[src/rtl/spec_pulse_accumulator.sv]
// spec_pulse_accumulator
// Detects a rising threshold crossing on an unsigned ADC sample stream, sums
// a fixed window of ACC_LEN valid samples and strobes SPEC_Acc_Done for one
// cycle with the registered window sum. Crossings that arrive while a window
// or its dead-time is in progress are counted as pile-ups.
//
// Build option: define SPEC_BASELINE_SUB_EN to sum max(adc_data-thr,0)
// (area above threshold) instead of the raw sample. Ports are identical in
// both builds.
module spec_pulse_accumulator #(
  parameter int ADC_W   = 14,
  parameter int ACC_LEN = 16,
  parameter int SUM_W   = 19,
  parameter int HOLDOFF = 8
) (
  input  logic             clk,
  input  logic             rst_n,
  input  logic             Capture_En,
  input  logic [ADC_W-1:0] adc_data,
  input  logic             adc_valid,
  input  logic [ADC_W-1:0] thr,
  output logic [SUM_W-1:0] spec_sum,
  output logic             SPEC_Acc_Done,
  output logic [15:0]      pileup_cnt,
  output logic             busy
);

  // Window counter must reach ACC_LEN; hold counter must hold HOLDOFF-1.
  localparam int CNT_W  = $clog2(ACC_LEN + 1);
  localparam int HOLD_W = ($clog2(HOLDOFF) > 0) ? $clog2(HOLDOFF) : 1;

  typedef enum logic [1:0] {
    S_IDLE = 2'd0,
    S_ACC  = 2'd1,
    S_DONE = 2'd2,
    S_HOLD = 2'd3
  } state_t;

  state_t            state_q;
  state_t            state_d;
  logic [SUM_W-1:0]  acc;
  logic [CNT_W-1:0]  win_cnt;
  logic [HOLD_W-1:0] hold_cnt;
  logic              above_q;

  logic              above_now;
  logic              crossing;
  logic              win_last;
  logic [SUM_W-1:0]  term;

  // Saturating increment for the pile-up counter.
  function automatic logic [15:0] sat_inc16(input logic [15:0] c);
    if (c == 16'hFFFF) begin
      return c;
    end
    return c + 16'd1;
  endfunction

`ifdef SPEC_BASELINE_SUB_EN
  // Area above threshold: negative excursions clip to zero.
  function automatic logic [SUM_W-1:0] sample_term(input logic [ADC_W-1:0] d,
                                                   input logic [ADC_W-1:0] t);
    if (d >= t) begin
      return SUM_W'(d - t);
    end
    return '0;
  endfunction

  assign term = sample_term(adc_data, thr);
`else
  // Raw sample, zero-extended to the sum width.
  function automatic logic [SUM_W-1:0] sample_term(input logic [ADC_W-1:0] d);
    return SUM_W'(d);
  endfunction

  assign term = sample_term(adc_data);
`endif

  assign above_now = (adc_data >= thr);
  assign crossing  = adc_valid & above_now & ~above_q;
  // The accepted sample that brings the count to ACC_LEN closes the window.
  assign win_last  = (win_cnt == CNT_W'(ACC_LEN - 1));

  // Remember whether the last valid sample was at/above threshold; reset to 1
  // so a stream that starts above threshold cannot trigger.
  always_ff @(posedge clk or negedge rst_n) begin
    if (!rst_n) begin
      above_q <= 1'b1;
    end else if (adc_valid) begin
      above_q <= above_now;
    end
  end

  // FSM state register.
  always_ff @(posedge clk or negedge rst_n) begin
    if (!rst_n) begin
      state_q <= S_IDLE;
    end else begin
      state_q <= state_d;
    end
  end

  // FSM next-state logic; Capture_En low forces IDLE from any state.
  always_comb begin
    state_d = state_q;
    if (!Capture_En) begin
      state_d = S_IDLE;
    end else begin
      case (state_q)
        S_IDLE:  if (crossing) state_d = S_ACC;
        S_ACC:   if (adc_valid && win_last) state_d = S_DONE;
        S_DONE:  state_d = S_HOLD;
        S_HOLD:  if (hold_cnt == '0) state_d = S_IDLE;
        default: state_d = S_IDLE;
      endcase
    end
  end

  // FSM outputs: Done is exactly the single DONE-state cycle.
  always_comb begin
    busy          = (state_q != S_IDLE);
    SPEC_Acc_Done = (state_q == S_DONE);
  end

  // Window accumulator and sample counter; invalid cycles stall.
  always_ff @(posedge clk or negedge rst_n) begin
    if (!rst_n) begin
      acc     <= '0;
      win_cnt <= '0;
    end else if (!Capture_En) begin
      acc     <= '0;
      win_cnt <= '0;
    end else begin
      case (state_q)
        S_IDLE: begin
          if (crossing) begin
            acc     <= term;
            win_cnt <= CNT_W'(1);
          end
        end
        S_ACC: begin
          if (adc_valid) begin
            acc     <= acc + term;
            win_cnt <= win_cnt + CNT_W'(1);
          end
        end
        default: begin
          acc     <= acc;
          win_cnt <= win_cnt;
        end
      endcase
    end
  end

  // Result register: loaded with the completed window, retained otherwise
  // (including while Capture_En is low).
  always_ff @(posedge clk or negedge rst_n) begin
    if (!rst_n) begin
      spec_sum <= '0;
    end else if (Capture_En && (state_q == S_ACC) && adc_valid && win_last) begin
      spec_sum <= acc + term;
    end
  end

  // Dead-time counter loaded on DONE and run down in HOLD.
  always_ff @(posedge clk or negedge rst_n) begin
    if (!rst_n) begin
      hold_cnt <= '0;
    end else if (!Capture_En) begin
      hold_cnt <= '0;
    end else if (state_q == S_DONE) begin
      hold_cnt <= HOLD_W'(HOLDOFF - 1);
    end else if ((state_q == S_HOLD) && (hold_cnt != '0)) begin
      hold_cnt <= hold_cnt - HOLD_W'(1);
    end
  end

  // Count crossings rejected while a window or its dead-time is active.
  always_ff @(posedge clk or negedge rst_n) begin
    if (!rst_n) begin
      pileup_cnt <= '0;
    end else if (!Capture_En) begin
      pileup_cnt <= '0;
    end else if (crossing && (state_q != S_IDLE)) begin
      pileup_cnt <= sat_inc16(pileup_cnt);
    end
  end

endmodule

[config.mk]
export PLATFORM = ihp-sg13g2
export DESIGN_NAME = spec_pulse_accumulator
export DESIGN_NICKNAME = d
export VERILOG_FILES = /design/src/rtl/spec_pulse_accumulator.sv
export SDC_FILE = /design/constraint.sdc
export NUM_CORES = 1
export LEC_CHECK = 0
export ABC_AREA = 1
export BUFFER_PORTS_ARGS = -buffer_cell sg13g2_buf_2
export CAP_MARGIN = 20
export CORE_ASPECT_RATIO = 1.25
export CORE_MARGIN = 20
export CORE_UTILIZATION = 45
export CTS_BUF_LIST = sg13g2_buf_4 sg13g2_buf_8 sg13g2_buf_16
export CTS_CLUSTER_SIZE = 8
export DETAILED_ROUTE_END_ITERATION = 7
export GPL_TIMING_DRIVEN = 0
export MAX_ROUTING_LAYER = Metal4
export PLACE_DENSITY = 0.67
export SYNTH_ARGS = -nofsm -noshare
export SYNTH_HDL_FRONTEND = slang
export SYNTH_SLANG_ARGS = --single-unit
[constraint.sdc]
create_clock -name clk -period 3 [get_ports clk]
set_input_delay 0.6 -clock clk [delete_from_list [all_inputs] [get_ports clk]]
set_output_delay 0.6 -clock clk [all_outputs]
set_load 0.05 [all_outputs]
==> results.md, run 1 <==
- The internal power component is roughly 2.4 mW.
- Combinational logic is responsible for approximately a fifth of the overall power.
- CTS placed an instance of buf_4 at the clock tree root.
- The number of failing hold endpoints at the final stage came to 0.
- The library cell appearing most often on the critical path is nor2_2.
- The worst setup path is launched from a register.
- The net count after synthesis is approximately 540.
- The number of cells upsized or downsized after cts is 0.
- The largest vdd supply drop is about 0.0049 V.
- The number of filler instances in the final layout is 860.
- The power density over the cells is around 380 nW/µm².
- In this run, flip-flops and latches consume between 40 and 50% of the power.
- The Metal2 track utilization from global routing is 19.4%.
- The count of pins over their slew limit is 0.
- Once the clock tree was built, the setup fixing pass inserted 0 buffers.
- The buffer and inverter count on the worst path is 10.
- The post-CTS clock slew at the launch and capture registers of the worst setup and hold paths is about 30 ps.
- The power share of the clock group is 35.9%.
- The routed wire length on Metal4 is between 400 and 500 µm.
- The clock sink count is 65.
- The first detailed-routing pass took 4 iterations.
- The floorplan step set the die height to around 180 µm.
- In the final routing, the length of wire on Metal2 measures about 8 mm.
- The kind of critical path is reg -> reg.
- The count of yosys warnings during synthesis is 1.
- The overall via count from detail_route is roughly 3500.
- The checks that failed: max-fanout violations.
- The estimated wirelength of the detail-placed design is between 10 and 15 mm.
- The busiest layer in global routing is Metal2.
- STA puts the critical path data required time at roughly 3300 ps.
- The initial utilization of the core area, before any placement, comes to 46.0%.
- At the pin with the least slew margin, the transition time is approximately 380 ps.
- The core region area is ~15000 µm².
- Global routing consumed, over all layers together, between 10% and 20% of the routing resources.
- For this run, design rule violations remaining after detail routing come to 0.
- The origin of the worst setup path is pileup_cnt[0].
- Entering global routing, the biggest net connects 17 pins.
- The run finished, with violations left.
- TritonCTS built the clock tree.
- The via count of the first global-routing pass came to 3580.
- The reg-to-reg startpoint is pileup_cnt[0].
- In this run the static leakage power is around 460 nW.
- The delay of the slowest cell on the worst path is approximately 230 ps.
- The Metal3 track demand over resource is roughly 11%.
- The detailed router's first-iteration violation count is ~130.
- The final critical path takes up around four fifths of the cycle.
- The number of placement rows is 36.
- Global routing used 0% of the available Metal4 tracks.
- Relative to the synthesized area, the layout overhead comes to 22.9%.
- After detailed routing, the average wire length per cell comes to between 20 and 25 µm.
- The mean cell area of the mapped netlist is roughly 14 µm².
- The number of max-fanout violations in the final report is 1.
- Leaving out fill and tap cells, the most frequent cell in the layout is nand2_1.
- In this run the deepest clock path goes through 2 buffers.
- The die is 151 µm wide.
- The worst pin sits at a relative slew slack of a little over four fifths.
- Setup repair after global routing left no endpoint under its margin.
- The number of tap instances is 0.
- The number of buffers created by CTS is 17.
- The tool flagged a number of max-cap violations equal to 0.
- Counting distinct cell types in the post-synthesis netlist gives 26.
- Counting I/O delays and the setup requirement, the final critical path takes about 2400 ps.
- The total overflow left after global routing is 0.
- The final antenna-violating net count is 0.
- The H-tree generated during clock tree synthesis spans 4 levels.
- The worst setup path is captured at a register.
- Net switching is about a quarter of the power.
- The share of the core filled with cells in the final layout is a little under three fifths.
- The clock arrives with a little under 9 ps of skew.
- The congestion estimate from routability-driven global placement came to roughly 0.62.
- After synthesis, flip-flops and latches occupy between 40 and 50% of the total area.
- The arrival time of data at the critical path endpoint is ~2700 ps.
- Cells with a size suffix above 1 make up a little under a fifth of the layout.
- For this run, the top clock speed supported by timing is roughly 420 MHz.
- In the detailed route, the total length drawn on Metal3 is around 6 mm.
- The final wirelength is 14.4 mm.
- For this design, the CTS-stage hold fixing added 0 buffers.
- The final setup TNS is 0 ps.
- In the layout the commonest cells are nand2_1 (90), inv_1 (85), buf_2 (67).
- The number of nets in the layout is between 600 and 700.
- The flip-flop and latch count after synthesis is 65.
- Summed over all nets, the switching power comes to 0.808 mW.
- The netlist area before placement is between 6000 and 7000 µm².
- The via-per-instance ratio is roughly 5.7.
- The maximum net fanout on the critical path is 8.
- The boundary pin count is 69.
- The number of input and output port buffers inserted is 67.
- Among cell families on the critical path, the largest total delay comes from simple AND/OR/NAND/NOR gates.
- The number of antenna violations at the first check in global routing is 0.
- 0 antenna diodes ended up in the layout.
- The first-pass GRT wire length is 22.6 mm.
- The total die area is 27000 µm².
- The cell with the biggest individual delay on the critical path is dfrbpq_1.
- In this run the worst hold path is classified as reg -> reg.
- The clock insertion delay at the later pin of the skew report is 460 ps.
- Setup violations remaining at the end of the flow were counted as 0.
- After technology mapping, the gate count stands at slightly above 500.
- The startpoint identified for the worst hold timing path is pileup_cnt[6].
cell families after synthesis:
logic type / share of synthesized area (%)
AO/OA/AOI/OAI: 13.4
XOR/XNOR: 3.77
buffers and inverters: 8.89
flip-flops: 45.9
multiplexers: 2.61
AND/OR/NAND/NOR: 25.5
sequential cells by signal, indices dropped and copies added, names as in the netlist:
register,cells
spec_sum,19
acc,19
win_cnt,5
state_q,2
hold_cnt,3
pileup_cnt,16
above_q,1
Yosys cell counts, drive strengths merged:
master  number  share of area (%)
a21o         1               0.18
a21oi       33                4.3
a22oi       19                3.0
and2         3               0.39
buf         16                2.4
dfrbpq      65                 46
inv         79                6.5
mux2        10                2.6
nand2       94                 10
nand2b      14                1.8
nand3       18                2.4
nand4        1               0.16
nor2        63                7.4
nor2b       12                1.6
nor3         9                1.2
nor4         3               0.47
o21ai       45                5.9
or2          1               0.13
xnor2       10                2.1
xor2         8                1.7
power by group through the flow:
stage / Combinational (mW) / Clock, mW / Sequential (mW)
2_1_floorplan: 0.461 / 0 / 1.41
3_3_place_gp: 0.630 / 0 / 1.40
3_5_place_dp: 0.669 / 0 / 1.40
4_1_cts: 0.674 / 1.17 / 1.39
5_1_grt: 0.749 / 1.22 / 1.40
6_report: 0.672 / 1.15 / 1.39
worst min-delay path, cell delays in order (launching register included):
cell	delay (ps)
dfrbpq_1	190
a21oi_1	50
nor2b_1	30
worst paths after layout:
path / slack [ps] / endpoint / depth (start not counted)
hold reg to reg: 290 / pileup_cnt[6] / 2
max in group asynchronous: 1890 / pileup_cnt[15] / 4
setup / recovery: 640 / pileup_cnt[6] / 28
hold / removal: 290 / pileup_cnt[6] / 2
setup reg to reg: 640 / pileup_cnt[6] / 28
min in group asynchronous: 510 / hold_cnt[1] / 2
final cells by class:
cell class	count	area (µm²)	share of cell area (%)
multi-input combinational	344	3140	36.8
timing repair buffer	89	767	9.00
sequential	65	3180	37.3
clock inverter	15	81.6	0.957
inverter	79	454	5.32
buffer	16	163	1.91
clock buffer	17	740	8.68
layer usage:
| metal | part of all wire, % | vias to the layer above |
|---|---|---|
| Metal5 | 0 | - |
| Metal4 | 2.9 | 0 |
| Metal3 | 42 | 58 |
| Metal2 | 55 | 1586 |
| Metal1 | - | 1891 |
per-stage QoR:
| stage | cells | worst slack [ps] | instance area, µm² | total power [mW] | hold WS (ps) |
|---|---|---|---|---|---|
| 2_1_floorplan | 504 | 863 | 6940 | 1.87 | 265 |
| 3_3_place_gp | 571 | 559 | 7550 | 2.03 | 276 |
| 3_5_place_dp | 593 | 426 | 7710 | 2.07 | 282 |
| 4_1_cts | 625 | 632 | 8530 | 3.24 | 293 |
| 5_1_grt | 625 | 421 | 8530 | 3.36 | 297 |
| 6_report | 625 | 644 | 8530 | 3.21 | 295 |
No activity file was read; power rests on OpenSTA's default activity.
==> inputs of run 2 (changes only) <==
--- a/config.mk
+++ b/config.mk
@@ -16,7 +16,7 @@
 export DETAILED_ROUTE_END_ITERATION = 7
 export GPL_TIMING_DRIVEN = 0
 export MAX_ROUTING_LAYER = Metal4
-export PLACE_DENSITY = 0.67
+export PLACE_DENSITY = 0.69
 export SYNTH_ARGS = -nofsm -noshare
 export SYNTH_HDL_FRONTEND = slang
 export SYNTH_SLANG_ARGS = --single-unit
==> constraint.sdc (replaced) <==
create_clock -name clk -period 2 [get_ports clk]
set_input_delay 0.4 -clock clk [delete_from_list [all_inputs] [get_ports clk]]
set_output_delay 0.4 -clock clk [all_outputs]
set_load 0.05 [all_outputs]
==> run 2 against run 1 <==
Compared with the run above:
- the run ends with max-fanout violations, negative setup slack unresolved
- total power is 54% higher
- hold slack got worse by 150 ps
- global-route usage grew 2.3 points
- combinational power is 67% higher
- via count up 22%
- setup slack worse by 920 ps
- non-clock buffer count up 150
- critical path type unchanged
==> results.md, run 2 (synthesis gave the netlist of run 1 again) <==
- The library cell appearing most often on the critical path is buf_1.
- Summed over all layers, the routed wires come to roughly 18 mm.
- The total setup violations reported at the end of the flow is 16.
- After the first detailed-routing iteration, the DRC count stood at 260.
- The library cells used most frequently in the layout, excluding fill and tap cells, are buf_1 (170), inv_1 (85), nand2_1 (80).
- The CTS tree is built.
- For this design, the sink count on the clock tree is 65.
- Internal power comes to approximately 3.7 mW.
- For this design the total switching power over the nets is about 1.3 mW.
- The total DRC errors in the routed layout is 0.
- STA puts the critical path data required time at 2320 ps.
- The total die area is 27000 µm².
- The boundary pin count is between 60 and 70.
- The depth of the CTS H-tree is 4.
- The number of buffers on the longest clock path is 2.
- The clock insertion delay at the later pin of the skew report is about 460 ps.
- Before antenna repair, the detailed router went through 4 iterations.
- On the worst path, the slowest cell contributes a delay of ~190 ps.
- The highest clock rate is approximately 440 MHz.
- From synthesis to final layout, the design area changed by 42.1%.
- The largest vdd supply drop is about 0.015 V.
- The type of the tightest min-delay check is in -> reg.
- The layout cell share with drive strength beyond 1 is between 20% and 30%.
- The leakage dissipation is ~400 nW.
- The overall via count from detail_route is around 4300.
- The via count of the first global-routing pass is between 4000 and 5000.
- The number of max-fanout violations in the final report was 1.
- The most common cell after layout, fill and taps aside is buf_1.
- After legalization and detailed placement, the total HPWL measured 11.6 mm.
- The detail route stage leaves a number of antenna-violating nets equal to 0.
- The effective utilization at floorplan is around 46%.
- The power density over the cells is 503 nW/µm².
- The width of the chip is about 150 µm.
- The number of failing hold endpoints at the final stage is 0.
- The pin count of the biggest net entering global routing is 17.
- The worst hold slack is between 100 and 150 ps.
- The tool flagged a number of max-cap violations equal to 0.
- After the last flow step, the layout net total stands at between 700 and 800.
- After clock tree synthesis, the clock-pin slew on the worst setup and hold paths is about 40 ps.
- After routing the design area is 9860 µm².
- The number of input and output port buffers inserted is 67.
- The hold buffer count at cts is 0.
- The number of antenna violations at the first check in global routing was 0.
- After detailed routing, no signal wire sits above Metal4.
- The first-pass GRT wire length is ~28 mm.
- The wire length per cell is approximately 23 µm.
- The slowest stage of the critical path is the dfrbpq_2 cell.
- The total overflow left after global routing is 0.
- At the pin with the least slew margin, the transition time is 353 ps.
- The kind of critical path is reg -> reg.
- The number of filler instances in the final layout is 760.
- The power share of the sequential group is 42.0%.
- The via-per-instance ratio is 5.58.
- STA classifies the critical path startpoint as a register.
- Of the total power, combinational logic draws between 20% and 30%.
- In the finished design, the share of the clock period the worst path needs comes to 114%.
- The share of the core filled with cells in the final layout is between 60% and 70%.
- The final setup TNS is -2930 ps.
- The Metal3 wire length is 6.86 mm.
- The floorplan has 36 rows.
- Measured along the y axis, the die boundary spans between 150 and 200 µm.
- The floorplan step defined a core boundary enclosing ~15000 µm².
- The endpoint class of the critical path is a register.
- The congestion estimate from routability-driven global placement came to roughly 0.62.
- The run finished, with violations left.
- The least setup slack across all paths after layout is -273 ps.
- The number of tap instances is 0.
- In this run switching power makes up roughly a quarter of total power.
- For the worst setup path, the data arrival time is approximately 2600 ps.
- Headroom to the max-slew limit came out at 85.9%.
- Across every metal layer, demand over resource in global routing totals between 10 and 15%.
- Setup repair after global routing could not meet its margin everywhere.
- The largest registers in the layout are acc (19), spec_sum (19), pileup_cnt (16).
- Clock tree synthesis selected as its root buffer the cell buf_4.
- The checks that failed: max-fanout violations, negative setup slack.
- The post-route minimum period is roughly 2300 ps.
- For the final database, setup skew stands at approximately 6.7 ps.
- 0 antenna diodes ended up in the layout.
- The count of pins over their slew limit came to 0.
- Buffers inserted during clock tree synthesis total 17.
- The placed cell area is around 7700 µm².
- After detailed routing, the wire length on Metal2 is ~10 mm.
- The power share of the clock group is 35.3%.
- The routed wire length on Metal4 is around 1000 µm.
- The maximum net fanout on the critical path is 2.
==> run 2: cell count changes in the layout (fill, tap and decap cells not counted), sizes merged <==
cell,change
buf,+150
==> run 2: through the flow <==
stage               setup slack [ps]  cells  total power, mW
finish                          -273    775             4.96
global placement                -232    571             3.04
global route                    -428    775             5.17
CTS                             -120    771             4.88
detailed placement              -366    593             3.10
floorplan                      -33.8    504             2.80
==> run 2: power by group through the flow <==
stage	combinational, mW	sequential, mW	clock, mW
finish	1.12	2.09	1.75
global route	1.25	2.10	1.83
CTS	1.03	2.08	1.76
detailed placement	1.00	2.10	0
global placement	0.943	2.10	0
floorplan	0.691	2.11	0
==> run 2: worst paths after layout <==
check	cells after the start	slack, ps	from	endpoint
worst max-delay path	30	-270	pileup_cnt[1]	pileup_cnt[9]
max in group asynchronous	5	870	rst_n	spec_sum[18]
worst min register to register	2	300	spec_sum[18]	spec_sum[18]
min in group asynchronous	3	520	rst_n	spec_sum[11]
worst min-delay path	2	150	adc_valid	above_q
worst max register to register	30	-270	pileup_cnt[1]	pileup_cnt[9]
==> run 2: what timing repair did <==
action | 4_1_cts | 5_1_grt
resized for setup | 12 | 40
setup endpoints to repair | 20 | 48
pin swaps | 16 | 27
setup buffers | 147 | 32
==> run 2: final cells by class <==
class / count / area [µm²] / share of cell area, %
clock buffers: 17 / 740 / 7.51
multi-input cells: 344 / 3280 / 33.3
plain buffers: 16 / 167 / 1.69
clock inverters: 15 / 81.6 / 0.828
inverters: 79 / 454 / 4.60
flip-flops and latches: 65 / 3190 / 32.4
repair buffers: 239 / 1950 / 19.7
==> run 2: layer usage <==
metal   global-route usage [%]  vias to the layer above
Metal1                       -                     2184
Metal3                    12.5                      161
Metal4                   0.375                        0
Metal5                       -                        -
Metal2                    25.0                     1978
==> run 2: critical path, delay by kind of cell (launching register included) <==
family,cells,cell delay (ps)
DFF,1,190
buffers and inverters,20,1220
AOI/OAI and AO/OA,1,70
and+or+nand+nor,9,650
==> inputs of run 3 (changes only) <==
--- a/config.mk
+++ b/config.mk
@@ -9,7 +9,7 @@
 export BUFFER_PORTS_ARGS = -buffer_cell sg13g2_buf_2
 export CAP_MARGIN = 20
 export CORE_ASPECT_RATIO = 1.25
-export CORE_MARGIN = 20
+export CORE_MARGIN = 18
 export CORE_UTILIZATION = 45
 export CTS_BUF_LIST = sg13g2_buf_4 sg13g2_buf_8 sg13g2_buf_16
 export CTS_CLUSTER_SIZE = 8
@@ -20,3 +20,4 @@
 export SYNTH_ARGS = -nofsm -noshare
 export SYNTH_HDL_FRONTEND = slang
 export SYNTH_SLANG_ARGS = --single-unit
+export TNS_END_PERCENT = 20
==> run 3 against run 2 <==
Compared with the run above:
- the flow still finishes with violations (max-fanout violations, negative setup slack)
- hold slack lost 5.7 ps
- combinational power shrank 4%
- sequential power is essentially flat
- final area shrank 4.2%
==> results.md, run 3 (synthesis gave the netlist of run 1 again) <==
- The flow ran to the end, but the final reports show violations.
- The final reports fail on max-fanout violations, negative setup slack.
- Summed over all nets, the half-perimeter wirelength after detailed placement is 11.4 mm.
- Across all setup checks in the final design, the least slack found is -364 ps.
- In this run the static leakage power is just over 400 nW.
- Setup repair after global routing could not meet its margin everywhere.
- In the layout the commonest cells are buf_1 (110), inv_1 (84), nand2_1 (83).
- The most common cell after layout, fill and taps aside is buf_1.
- The number of antenna violations at the first check in global routing is 0.
- TritonCTS created 17 clock buffers.
- The via-per-instance ratio is 5.76.
- Static timing analysis puts the maximum clock frequency at ~420 MHz.
- The hold buffer count at cts is 0.
- The width of the chip is 147 µm.
- The setup slack at placement is -375 ps.
- The net switching power is about 1.3 mW.
- In this run the tightest slew margin relative to its limit is approximately 86%.
- The clock sink count is 65.
- CTS built an H-tree with a depth of 4.
- For this design the top-level I/O count stands at 69.
- The post-route standard cell area excluding fillers is approximately 9400 µm².
- In this run the worst path has a maximum fanout of 2.
- After detailed routing, the average wire length per cell comes to around 23 µm.
- Of the total power, registers draw around 43%.
- The cell chosen for the clock root is buf_4.
- The number of failing hold endpoints at the final stage is 0.
- The worst setup path is launched from a register.
- The net switching fraction of the power is about a quarter.
- The number of input and output port buffers inserted is 67.
- The number of buffers and inverters on the critical path is 21.
- At the later pin of the worst-skew pair, clock insertion delay measures between 400 and 500 ps.
- The synthesis-to-layout area growth is 36.1%.
- The worst-case IR drop observed on VDD is about 0.0073 V.
- The clock passes through at most 2 buffers.
- The library cell appearing most often on the critical path is buf_1.
- The via count of the first global-routing pass came to 4079.
- In this run the cell area measured after placement is a little under 8000 µm².
- The top routing layer in use is Metal4.
- After detailed placement, the design holds a cell count of 593.
- Excluding fillers, the count of instances in the completed layout stands at around 720.
- The total global routing track utilization is about 12%.
- The power density over the cells is roughly 520 nW/µm².
- The kind of cell adding the most delay to the critical path is buffers and inverters.
- The final setup TNS is -3450 ps.
- The region available for standard cell placement spans ~15000 µm².
- The net count of the finished layout is 738.
- In this run the remaining antenna-violating nets after routing total 0.
- The count of pins over their slew limit was 0.
- The count of TritonRoute iterations in the first routing pass is 4.
- Max-cap violations in this run came to 0.
- In this run the vertical extent of the chip is around 170 µm.
- The required time reported for the critical path endpoint is 2330 ps.
- The arrival time of data at the critical path endpoint is 2700 ps.
- Across the routed clock network, the largest skew measured is 10.1 ps.
- After detailed routing, the total wire length is roughly 17 mm.
- In the final layout, the registers with the most flip-flops are acc (19), spec_sum (19), pileup_cnt (16).
- The total setup violations reported at the end of the flow is 16.
- The internal power component is 3.65 mW.
- For this design, the slowest cell found on the critical path is dfrbpq_2.
- The post-route minimum period is 2360 ps.
- Across all register-to-register paths, the minimum setup slack is -360 ps.
- The number of max-fanout violations in the final report was 1.
- The number of tap instances is 0.
- Combinational cells account for a little over a fifth of the total power.
- Cells with a size suffix above 1 make up ~23% of the layout.
- The slew of the pin with the lowest slew margin is between 300 and 400 ps.
- The count of antenna diodes in the layout is 0.
- The total congestion overflow is 0.
- The total DRC errors in the routed layout is 0.
- The placer congestion estimate is 0.617.
- The pin count of the biggest net entering global routing is 17.
- The first global-routing pass estimated around 26 mm of wire.
- Detailed routing placed a total of about 6.5 mm of wire on Metal3.
- The kind of critical path is reg -> reg.
- Once the floorplan was initialized, standard cells occupied a little under half of the core.
- The floorplan step defined a die boundary enclosing 25700 µm².
- The type of the tightest min-delay check is in -> reg.
- The power share of the clock group is approximately 36%.
- The length of routed wiring on Metal2 is around 9 mm.
- The share of the clock period used by the worst path is 118%.
- STA classifies the critical path endpoint as a register.
- The detailed router's first-iteration violation count is about 380.
- TritonCTS built the clock tree.
- The delay of the slowest cell on the worst path is ~200 ps.
- The initialized floorplan defines 36 standard-cell rows.
- The routed layout has between 4000 and 5000 vias.
- The post-CTS clock slew at the launch and capture registers of the worst setup and hold paths is around 40 ps.
- Summed over all nets, wire length on Metal4 after detailed routing comes to 1.25 mm.
## run 3: final timing paths
| path | end | depth (start not counted) | from |
|---|---|---|---|
| max reg2reg | pileup_cnt[8] | 30 | pileup_cnt[1] |
| min reg2reg | spec_sum[18] | 2 | spec_sum[18] |
| min | above_q | 2 | adc_valid |
| max | pileup_cnt[8] | 30 | pileup_cnt[1] |
| min in group asynchronous | spec_sum[15] | 3 | rst_n |
| max in group asynchronous | win_cnt[3] | 4 | rst_n |
## run 3: cell type report
cell class                 instances  area (µm²)
clock inverter                    15        81.6
fill                             819        5580
multi-input combinational        344        3250
inverter                          79         455
sequential                        65        3190
clock buffer                      17         740
buffer                            15         156
timing repair buffer             184        1570
## run 3: power by group through the flow
stage	logic [mW]	registers (mW)	clock network, mW
final	1.07	2.09	1.74
after global routing	1.19	2.10	1.83
after CTS	1.03	2.08	1.76
after detailed placement	1.00	2.10	0
after global placement	0.942	2.10	0
after floorplan	0.691	2.11	0
## run 3: per-stage QoR
step	utilization, %	hold slack (ps)	total power, mW
floorplan	-	265	2.80
CTS	61.4	130	4.87
finish	62.9	144	4.90
detailed placement	51.3	281	3.11
global placement	50.3	277	3.04
global route	62.9	126	5.13
## run 3: timing repair
item                       CTS  global route
resized for setup            9            42
setup buffers               88            26
pin swaps                   14            20
setup endpoints to repair   23            48
hold endpoints to repair     0             0
## run 3: per-layer routing
layer / up-vias / GRT usage [%]
Metal1: 2082 / -
Metal2: 1880 / 24.4
Metal3: 183 / 12.2
Metal4: 0 / 0.784
Metal5: - / -
